**src/rtl/wb_arb_pkg.sv**
```systemverilog
// Shared definitions for the two-master Wishbone arbiter: FSM state encoding
// and the default stall-watchdog limit.
package wb_arb_pkg;

   typedef enum logic [1:0] {
      IDLE = 2'd0,
      OWN0 = 2'd1,
      OWN1 = 2'd2
   } arb_state_e;

   localparam int unsigned WB_ARB_TIMEOUT_DEFAULT = 255;

endpackage

```
**src/rtl/wb_arb_rr2.sv**
```systemverilog
// Round-robin grant decision for two requesters: on a tie the master that
// did not own the bus last is chosen.
module wb_arb_rr2
   import wb_arb_pkg::*;
(
   input  logic [1:0] req,
   input  logic       last_owner,
   output logic       next_owner,
   output logic       valid
);

   always_comb begin
      valid      = |req;
      next_owner = (req == 2'b11) ? ~last_owner : req[1];
   end

endmodule

```
**src/rtl/wb_arbiter2.sv**
```systemverilog
// Two-master to one-slave Wishbone arbiter, round-robin and cyc-granular.
// Optional stall watchdog enabled by defining WB_ARB_TIMEOUT_EN.
module wb_arbiter2
   import wb_arb_pkg::*;
#(
   parameter int unsigned adr_width      = 32,
   parameter int unsigned dat_width      = 32,
   parameter int unsigned timeout_cycles = WB_ARB_TIMEOUT_DEFAULT
) (
   input  logic                   clk,
   input  logic                   rst,

   input  logic [adr_width-1:0]   m0_adr_i,
   input  logic [dat_width-1:0]   m0_dat_i,
   output logic [dat_width-1:0]   m0_dat_o,
   input  logic [dat_width/8-1:0] m0_sel_i,
   input  logic                   m0_we_i,
   input  logic                   m0_cyc_i,
   input  logic                   m0_stb_i,
   output logic                   m0_ack_o,
   output logic                   m0_err_o,

   input  logic [adr_width-1:0]   m1_adr_i,
   input  logic [dat_width-1:0]   m1_dat_i,
   output logic [dat_width-1:0]   m1_dat_o,
   input  logic [dat_width/8-1:0] m1_sel_i,
   input  logic                   m1_we_i,
   input  logic                   m1_cyc_i,
   input  logic                   m1_stb_i,
   output logic                   m1_ack_o,
   output logic                   m1_err_o,

   output logic [adr_width-1:0]   s_adr_o,
   output logic [dat_width-1:0]   s_dat_o,
   output logic [dat_width/8-1:0] s_sel_o,
   output logic                   s_we_o,
   output logic                   s_cyc_o,
   output logic                   s_stb_o,
   input  logic [dat_width-1:0]   s_dat_i,
   input  logic                   s_ack_i,
   input  logic                   s_err_i
);

   arb_state_e state_q, state_d;
   logic       last_owner_q, last_owner_d;
   logic       rr_next, rr_valid;
   logic       timeout_hit;

   wb_arb_rr2 u_rr (
      .req        ({m1_cyc_i, m0_cyc_i}),
      .last_owner (last_owner_q),
      .next_owner (rr_next),
      .valid      (rr_valid)
   );

   // On release the owner's cyc is already low, so the arbiter only ever
   // sees the other master's request and hands over without an idle cycle.
   always_comb begin
      state_d      = state_q;
      last_owner_d = last_owner_q;
      case (state_q)
         IDLE: begin
            if (rr_valid) state_d = rr_next ? OWN1 : OWN0;
         end
         OWN0: begin
            if (!m0_cyc_i) begin
               last_owner_d = 1'b0;
               state_d      = rr_valid ? (rr_next ? OWN1 : OWN0) : IDLE;
            end
         end
         OWN1: begin
            if (!m1_cyc_i) begin
               last_owner_d = 1'b1;
               state_d      = rr_valid ? (rr_next ? OWN1 : OWN0) : IDLE;
            end
         end
         default: state_d = IDLE;
      endcase
   end

`ifdef WB_ARB_TIMEOUT_EN
   localparam int unsigned CNT_W = $clog2(timeout_cycles + 1);

   logic [CNT_W-1:0] cnt_q, cnt_d;
   logic             owner_stb;

   always_comb begin
      case (state_q)
         OWN0:    owner_stb = m0_stb_i;
         OWN1:    owner_stb = m1_stb_i;
         default: owner_stb = 1'b0;
      endcase
      timeout_hit = owner_stb && (cnt_q == CNT_W'(timeout_cycles));
      if ((state_d != state_q) || s_ack_i || s_err_i || timeout_hit)
         cnt_d = '0;
      else if (owner_stb)
         cnt_d = cnt_q + CNT_W'(1);
      else
         cnt_d = cnt_q;
   end
`else
   assign timeout_hit = 1'b0;
`endif

   always_ff @(posedge clk) begin
      if (rst) begin
         state_q      <= IDLE;
         last_owner_q <= 1'b1;
`ifdef WB_ARB_TIMEOUT_EN
         cnt_q        <= '0;
`endif
      end else begin
         state_q      <= state_d;
         last_owner_q <= last_owner_d;
`ifdef WB_ARB_TIMEOUT_EN
         cnt_q        <= cnt_d;
`endif
      end
   end

   always_comb begin
      s_adr_o  = '0;
      s_dat_o  = '0;
      s_sel_o  = '0;
      s_we_o   = 1'b0;
      s_cyc_o  = 1'b0;
      s_stb_o  = 1'b0;
      m0_ack_o = 1'b0;
      m0_err_o = 1'b0;
      m1_ack_o = 1'b0;
      m1_err_o = 1'b0;
      m0_dat_o = s_dat_i;
      m1_dat_o = s_dat_i;
      case (state_q)
         OWN0: begin
            s_adr_o  = m0_adr_i;
            s_dat_o  = m0_dat_i;
            s_sel_o  = m0_sel_i;
            s_we_o   = m0_we_i;
            s_cyc_o  = m0_cyc_i;
            s_stb_o  = m0_stb_i & ~timeout_hit;
            m0_ack_o = s_ack_i;
            m0_err_o = s_err_i | timeout_hit;
         end
         OWN1: begin
            s_adr_o  = m1_adr_i;
            s_dat_o  = m1_dat_i;
            s_sel_o  = m1_sel_i;
            s_we_o   = m1_we_i;
            s_cyc_o  = m1_cyc_i;
            s_stb_o  = m1_stb_i & ~timeout_hit;
            m1_ack_o = s_ack_i;
            m1_err_o = s_err_i | timeout_hit;
         end
         default: ;
      endcase
   end

endmodule

```
**config.mk**
```make
export PLATFORM = asap7
export DESIGN_NAME = wb_arbiter2
export DESIGN_NICKNAME = d
export VERILOG_FILES = /design/src/rtl/wb_arb_pkg.sv /design/src/rtl/wb_arb_rr2.sv /design/src/rtl/wb_arbiter2.sv
export SDC_FILE = /design/constraint.sdc
export NUM_CORES = 1
export LEC_CHECK = 0
export BUFFER_PORTS_ARGS = -buffer_cell BUFx4_ASAP7_75t_R
export CORE_MARGIN = 3
export CORE_UTILIZATION = 30
export CORNER = TC
export CTS_BUF_LIST = BUFx16f_ASAP7_75t_R
export DETAILED_ROUTE_END_ITERATION = 10
export PLACE_DENSITY_LB_ADDON = 0.25
export SYNTH_ARGS = -nofsm -noshare
export SYNTH_HDL_FRONTEND = slang
export SYNTH_SLANG_ARGS = --single-unit
```
**constraint.sdc**
```tcl
# times in ps, capacitances in fF
create_clock -name clk -period 440 [get_ports clk]
set_input_delay 44 -clock clk [delete_from_list [all_inputs] [get_ports clk]]
set_output_delay 44 -clock clk [all_outputs]
set_load 2 [all_outputs]
```
==> flow_metrics.py, run 1 <==
metrics = {
    "power": {
        "peakVddDrop_uv": 1660,
        "power_density_nw_per_um2": 4270,
        "leakage_nw": 44.6,
        "total_power_uw": 163,
    },
    "timing": {
        "fin_hold_ws_ps": 38.6,
        "hold_viol": 0,
        "slew_headroom_pct": 54.0,
        "setup-tns-final_ps": 0,
        "finalCriticalPeriod_ps": 330,
        "rsz0062_at_grt": "false",
        "finClkSkew_ps": 0.679,
        "tightest_slew_ps": 147,
        "fmax_mhz": 3030,
        "timing.final.max_slew_violations": 0,
        "setup_slack_ps": 110,
        "setup_violations": 0,
        "fin_crit_sh_pct": 75.1,
    },
    "worst_setup_path": {
        "startpoint_type": "register",
        "worstPathMaxFanout": 71,
        "reg2reg_setup_slack_ps": 275,
        "critical_path_class": "register to output port",
        "rr_worst_depth": 3,
        "end_kind": "output port",
        "reg2reg_to": "state_q[0]",
        "arrival_ps": 286,
        "timing.rr.start": "state_q[0]",
        "crit_required_ps": 396,
    },
    "floorplanning": {
        "start_util_pct": 31.2,
        "num_io_pins": 317,
        "dieHeight_um": 14.1,
        "die-area_um2": 200,
        "fp.dieW_um": 14.1,
        "core_area_um2": 63.4,
        "rows": 29,
    },
    "clocking": {
        "cts_hold_buffers": 0,
        "clk_path_buf_depth": 2,
        "post_cts_resize_count": 0,
        "clock-sinks": 3,
        "clk_latency_ps": 34,
        "cts_tree": "done",
        "cts-root-buf": "BUFx16f",
        "numCtsBuffers": 3,
        "h-tree-depth": 1,
        "postCtsSetupRepairBufs": 0,
        "clk_pin_slew_ps": 6,
    },
    "layout": {
        "final_core_util_pct": 60.3,
        "n_fill_cell": 345,
        "n_antenna_cell": 0,
        "stdcell_area_um2": 38.3,
        "drive_gt1_share_pct": 95.3,
        "area.growth.synth_to_final_pct": 93.1,
        "layout.cells.non_filler": 375,
        "num-nets-final": 496,
    },
    "grt": {
        "grt_pass1_vias": 2398,
        "grt_overflow": 0,
        "use_m4_pct": 8.20,
        "m3_usage_pct": 11.1,
        "grt_pass1_wl_mm": 1.79,
        "grt_util_m2_pct": 11.1,
        "grt_max_degree": 72,
        "busiest_layer": "M2",
        "grt_use_total_pct": 7.71,
    },
    "synthesis": {
        "yosysTopAreaCellShare_pct": 51.5,
        "synth_area_leaders": "AO22x2 52%, BUFx2 24%, BUFx6f 10%",
        "yosysMostFrequentCell": "AO22x2",
        "postSynthCellCount": 171,
        "ys_async_sr_fraction_pct": 0,
        "netlist_area_um2": 19.8,
        "ys_seq_area_share_pct": 4.42,
        "synth_top_flop_cell": "DFFHQNx1",
        "syn-num-nets": 349,
        "ys_ff_latch": 3,
        "synth_cell_type_count": 15,
        "synth.avg_cell_area_um2": 0.116,
        "synth_largest_area_cell": "AO22x2",
        "yosys-top-cells-count": "70 x AO22x2, 64 x BUFx2, 14 x BUFx6f",
        "ys_warn_count": 1,
    },
    "place": {
        "gp_congestion": 0.564,
        "hpwl_mm": 1.25,
        "pre_cts_slack_ps": 156,
        "dpl.cell_count": 371,
        "placed_cell_area_um2": 37.3,
        "portBuffers": 220,
    },
    "drt": {
        "vias": 2408,
        "firstDrtPassIters": 2,
        "post_drt_wl_per_cell_um": 3.67,
        "dr.first_iter.drc_count": 79,
        "wl_mm": 1.38,
        "viasPerCell": 6.42,
        "ant_nets": 0,
        "drc": 0,
    },
    "outcome": {
        "outcome": "completed",
    },
    "worst_hold_path": {
        "min_to": "state_q[0]",
        "hold_depth": 2,
        "hold_start": "m0_cyc_i",
        "hold_class": "input pin to register",
    },
    "job": {
        "cap_viol_max_count": 0,
    },
}
layout make-up:
class                      count  area [µm²]  share of cell area (%)
inverter                       3       0.219                   0.572
sequential                     3       0.875                    2.29
multi-input combinational     87        12.0                    31.4
timing repair buffer         220        22.5                    58.7
clock buffer                   3       0.962                    2.52
clock inverter                 1      0.0437                   0.114
tap                           58        1.69                    4.42
registers in the layout, indices dropped and copies added, names as in the netlist:
signal	count
last_owner_q	1
state_q	2
worst max-delay path by stage:
stage,startpoint,to,slack [ps],depth (start not counted)
after floorplan,state_q[0],s_adr_o[0],223,4
after detailed placement,state_q[0],s_dat_o[24],156,4
after CTS,state_q[0],s_dat_o[24],119,4
after global routing,state_q[0],s_adr_o[2],103,4
after global placement,state_q[0],s_dat_o[22],159,4
final,state_q[1],s_adr_o[21],110,4
cell families after synthesis:
group                  share of synthesized area [%]
DFF                                             4.42
AOI/OAI and AO/OA                               55.6
buffers and inverters                           35.0
and+or+nand+nor                                 5.00
power breakdown:
| part | total, mW | switching (mW) | leakage [nW] | internal [mW] |
|---|---|---|---|---|
| clock | 0.0557 | 0.00844 | 1.56 | 0.0472 |
| combinational | 0.0975 | 0.0316 | 42.3 | 0.0659 |
| sequential | 0.0102 | 0.00112 | 0.670 | 0.00903 |
cells in the final DEF, fill, tap and decap left out:
master and instances:
AO22x2 70, OAI22x1 1, AND2x2 1, AND2x4 2
NOR2x1 2, INVx1 2, OA21x2 3, OAI21x1 1
AND3x1 5, OA211x2 1, AO22x1 1, DFFHQNx1 3
BUFx4 220, INVx4 2, BUFx16f 3
routing by layer:
metal  part of all wire, %  wire length [µm]
M7                       0                 0
M6                     1.5                21
M5                      21               287
M4                      21               291
M3                      31               425
M2                      25               350
worst max-delay path: stages, from the launching register on:
cell	delay, ps
DFFHQNx1	71
INVx4	21
AND2x4	57
AO22x2	49
BUFx4	27
Power figures use the tool's default switching activity.
==> inputs of run 2 (changes only) <==
- CORE_UTILIZATION: 30 -> 25
- clock period: 440 -> 280 ps (I/O delays scaled with it)
==> run 2 against run 1 <==
Compared with the run above: combinational power up 61%; clock-buffer cell count unchanged; sequential power up 54%; critical path depth unchanged; critical endpoint is now s_dat_o[0]; largest cell class unchanged; worst setup slack worse by 100 ps; via count up 1.5%; sequential share of layout area about the same; first-iteration DRC count down 68%; cell count up 3.2%.
==> flow_metrics.py, run 2 (same netlist as run 1, synthesis figures left out) <==
metrics = {
    "floorplanning": {
        "rows": 32,
        "core_area_um2": 76.5,
        "fp.dieW_um": 14.9,
        "die-area_um2": 222,
        "num_io_pins": 317,
        "dieHeight_um": 14.9,
        "start_util_pct": 25.9,
    },
    "grt": {
        "grt_use_total_pct": 6.85,
        "grt_pass1_vias": 2308,
        "grt_pass1_wl_mm": 1.80,
        "grt_max_degree": 37,
        "grt_overflow": 0,
    },
    "power": {
        "peakVddDrop_uv": 2440,
        "power_density_nw_per_um2": 6630,
        "leakage_nw": 46.3,
    },
    "clocking": {
        "clock-sinks": 3,
        "cts-root-buf": "BUFx16f",
        "clk_pin_slew_ps": 6,
        "cts_tree": "done",
        "h-tree-depth": 1,
        "clk_path_buf_depth": 2,
        "clk_latency_ps": 34,
        "cts_hold_buffers": 0,
        "numCtsBuffers": 3,
    },
    "timing": {
        "fmax_mhz": 3680,
        "finClkSkew_ps": 0.840,
        "fin_crit_sh_pct": 97.0,
        "timing.final.max_slew_violations": 0,
        "setup_violations": 0,
        "rsz0062_at_grt": "false",
        "finalCriticalPeriod_ps": 272,
        "setup-tns-final_ps": 0,
        "slew_headroom_pct": 81.8,
        "tightest_slew_ps": 58.2,
        "hold_viol": 0,
        "setup_slack_ps": 8.33,
    },
    "job": {
        "cap_viol_max_count": 0,
    },
    "place": {
        "placed_cell_area_um2": 38.0,
        "hpwl_mm": 1.21,
        "gp_congestion": 0.532,
        "portBuffers": 220,
        "pre_cts_slack_ps": 12.6,
    },
    "worst_setup_path": {
        "arrival_ps": 244,
        "slowest_delay_ps": 72,
        "startpoint_type": "register",
        "critical_path_class": "register to output port",
        "slowest_stage": "DFFHQNx2",
        "crit_required_ps": 252,
        "end_kind": "output port",
        "path_cells": "AND2x6 -> BUFx6f -> AO22x2 -> BUFx4",
        "worstPathMaxFanout": 23,
    },
    "drt": {
        "ant_nets": 0,
        "dr.first_iter.drc_count": 25,
        "post_drt_wl_per_cell_um": 3.47,
        "drc": 0,
        "viasPerCell": 6.31,
        "vias": 2443,
        "firstDrtPassIters": 3,
        "wl_mm": 1.34,
    },
    "layout": {
        "final_core_util_pct": 51.4,
        "final_cell_mix": "220 x BUFx4, 70 x AO22x2, 5 x AND3x1",
        "stdcell_area_um2": 39.3,
        "drive_gt1_share_pct": 96.0,
        "reg_top3": "state_q: 2 flops, last_owner_q: 1 flops",
        "regMostFlops": "state_q",
        "multi_input_area_um2": 12.2,
        "largest_reg_flops": 2,
        "n_fill_cell": 398,
        "n_antenna_cell": 0,
        "area.growth.synth_to_final_pct": 98.4,
        "num-nets-final": 502,
        "final_common_cell": "BUFx4",
        "seqCellArea_um2": 0.904,
    },
    "outcome": {
        "outcome": "completed",
    },
    "worst_hold_path": {
        "hold_class": "input pin to register",
    },
}
[run 2: layout make-up]
type / instances / area share [%]
inverters: 3 / 0.556
flip-flops and latches: 3 / 2.30
well taps: 64 / 4.75
clock buffers: 3 / 2.45
repair buffers: 225 / 58.7
clock inverters: 1 / 0.111
multi-input cells: 88 / 31.2
[run 2: worst paths after layout]
kind	start	to	slack, ps	cells past startpoint
worst max-delay path	state_q[1]	s_dat_o[0]	8	4
worst min-delay path	m0_cyc_i	state_q[0]	22	2
worst max register to register	state_q[0]	state_q[0]	92	5
worst min register to register	last_owner_q	last_owner_q	78	2
[run 2: power breakdown]
part,internal [mW],switching [mW]
sequential,0.0144,0.00136
combinational,0.106,0.0508
clock,0.0743,0.0132
[run 2: worst max-delay path, delay by kind of cell, from the launching register on]
family          cells  cell delay, ps
simple gates        1              43
buf+inv             2              58
compound gates      1              30
flops               1              72
[run 2: what timing repair did]
action	in CTS	in global routing
setup buffers	0	1
gates cloned	1	0
resized for setup	2	3
endpoints found under the setup margin	71	42
[run 2: routing by layer]
metal / wire length, µm / track usage [%]
M5: 239 / 6.57
M4: 319 / 9.07
M7: 0 / 0
M3: 404 / 9.31
M6: 15 / 0.858
M2: 363 / 9.80
[run 2: through the flow]
step | power, mW | hold slack [ps] | instances
finish | 0.260 | 22.0 | 387
global route | 0.270 | 22.2 | 387
CTS | 0.263 | 21.3 | 386
detailed placement | 0.174 | 56.1 | 381
global placement | 0.174 | 56.1 | 381
floorplan | 0.102 | 29.9 | 171
==> inputs of run 3 (changes only) <==
- REMOVE_ABC_BUFFERS: default -> 1
==> run 3 against run 2 <==
Compared with the run above: sequential share of layout area about the same; clock power about the same; clock-buffer cell count unchanged; global-route usage up 1.1 points; critical path type unchanged; largest power group unchanged.
==> flow_metrics.py, run 3 (same netlist as run 1, synthesis figures left out) <==
metrics = {
    "grt": {
        "m3_usage_pct": 7.32,
        "grt_use_total_pct": 7.98,
        "busiest_layer": "M4",
        "grt_max_degree": 37,
        "grt_overflow": 0,
        "grt_util_m2_pct": 11.1,
        "use_m4_pct": 11.9,
        "grt_pass1_vias": 2554,
        "grt_pass1_wl_mm": 2.05,
    },
    "worst_setup_path": {
        "startpoint_type": "register",
        "end_kind": "output port",
        "critical_path_class": "register to output port",
        "worstPathMaxFanout": 35,
        "arrival_ps": 242,
        "crit_required_ps": 252,
    },
    "layout": {
        "num-nets-final": 501,
        "final_cell_mix": "220 x BUFx4, 71 x AO22x2, 5 x AND3x1",
        "layout.cells.non_filler": 386,
        "drive_gt1_share_pct": 96.3,
        "n_antenna_cell": 0,
        "regMostFlops": "state_q",
        "final_core_util_pct": 51.1,
        "final_common_cell": "BUFx4",
        "area.growth.synth_to_final_pct": 97.3,
        "stdcell_area_um2": 39.1,
        "largest_reg_flops": 2,
        "reg_top3": "state_q: 2 flops, last_owner_q: 1 flops",
    },
    "drt": {
        "drc": 0,
        "vias": 2567,
        "firstDrtPassIters": 4,
        "post_drt_wl_per_cell_um": 4.10,
        "viasPerCell": 6.65,
        "route.m3.wl_um": 336,
        "dr.first_iter.drc_count": 36,
        "wl_m4_um": 430,
        "wl_mm": 1.58,
        "ant_nets": 0,
        "m2Wirelength_um": 393,
    },
    "clocking": {
        "cts_tree": "done",
        "numCtsBuffers": 3,
        "clock-sinks": 3,
        "clk_path_buf_depth": 2,
        "clk_latency_ps": 34,
        "clk_pin_slew_ps": 6,
        "h-tree-depth": 1,
        "cts-root-buf": "BUFx16f",
    },
    "timing": {
        "setup_violations": 0,
        "setup-tns-final_ps": 0,
        "tightest_slew_ps": 69.0,
        "hold_viol": 0,
        "fin_hold_ws_ps": 22.7,
        "finClkSkew_ps": 0.699,
        "slew_headroom_pct": 78.4,
        "fmax_mhz": 3700,
        "setup_slack_ps": 9.67,
        "rsz0062_at_grt": "false",
        "finalCriticalPeriod_ps": 270,
        "timing.final.max_slew_violations": 0,
        "fin_crit_sh_pct": 96.5,
    },
    "place": {
        "pre_cts_slack_ps": 14.8,
        "dpl.cell_count": 377,
        "hpwl_mm": 1.39,
        "portBuffers": 220,
        "gp_congestion": 0.535,
        "placed_cell_area_um2": 37.4,
    },
    "worst_hold_path": {
        "hold_class": "input pin to register",
    },
    "floorplanning": {
        "core_area_um2": 76.5,
        "num_io_pins": 317,
        "fp.dieW_um": 14.9,
        "die-area_um2": 222,
        "dieHeight_um": 14.9,
        "rows": 32,
        "start_util_pct": 25.9,
    },
    "power": {
        "total_power_uw": 260,
        "peakVddDrop_uv": 2070,
        "power_density_nw_per_um2": 6640,
        "leakage_nw": 45.8,
    },
    "job": {
        "cap_viol_max_count": 0,
    },
    "outcome": {
        "outcome": "completed",
    },
}
## run 3: timing repair
item,4_1_cts,5_1_grt
endpoints found under the hold margin,0,0
gates cloned,2,0
hold buffers,0,0
gates resized for setup,3,2
setup endpoints to repair,71,69
setup buffers,0,3
## run 3: final timing paths
check	end	slack [ps]	cells past startpoint	start
worst max-delay path	s_dat_o[30]	10	4	state_q[0]
worst min-delay path	state_q[0]	23	2	m0_cyc_i
worst max register to register	state_q[0]	101	4	state_q[0]
worst min register to register	last_owner_q	78	2	last_owner_q
## run 3: final cells by class
cell class	count	area, µm²
clock buffer	3	0.962
sequential	3	0.904
inverter	3	0.219
multi-input combinational	89	12.4
tap	64	1.87
fill	392	37.4
timing repair buffer	223	22.7
clock inverter	1	0.0437
## run 3: per-layer routing
metal  vias to the layer above  share of wire (%)
M7                           -              0.063
M1                         890                  -
M5                          63                 20
M4                         214                 27
M3                         307                 21
M6                          12                6.1
M2                        1081                 25
## run 3: power by group
group	switching (mW)	internal (mW)	total (mW)
logic	0.0508	0.105	0.156
registers	0.00189	0.0144	0.0162
clock network	0.0131	0.0743	0.0874
total	0.0658	0.194	0.260
## run 3: critical path: stages (launching register included)
cell and delay (ps):
DFFHQNx2 77, INVx4 21, AND2x4 44, AO22x2 31, BUFx4 25
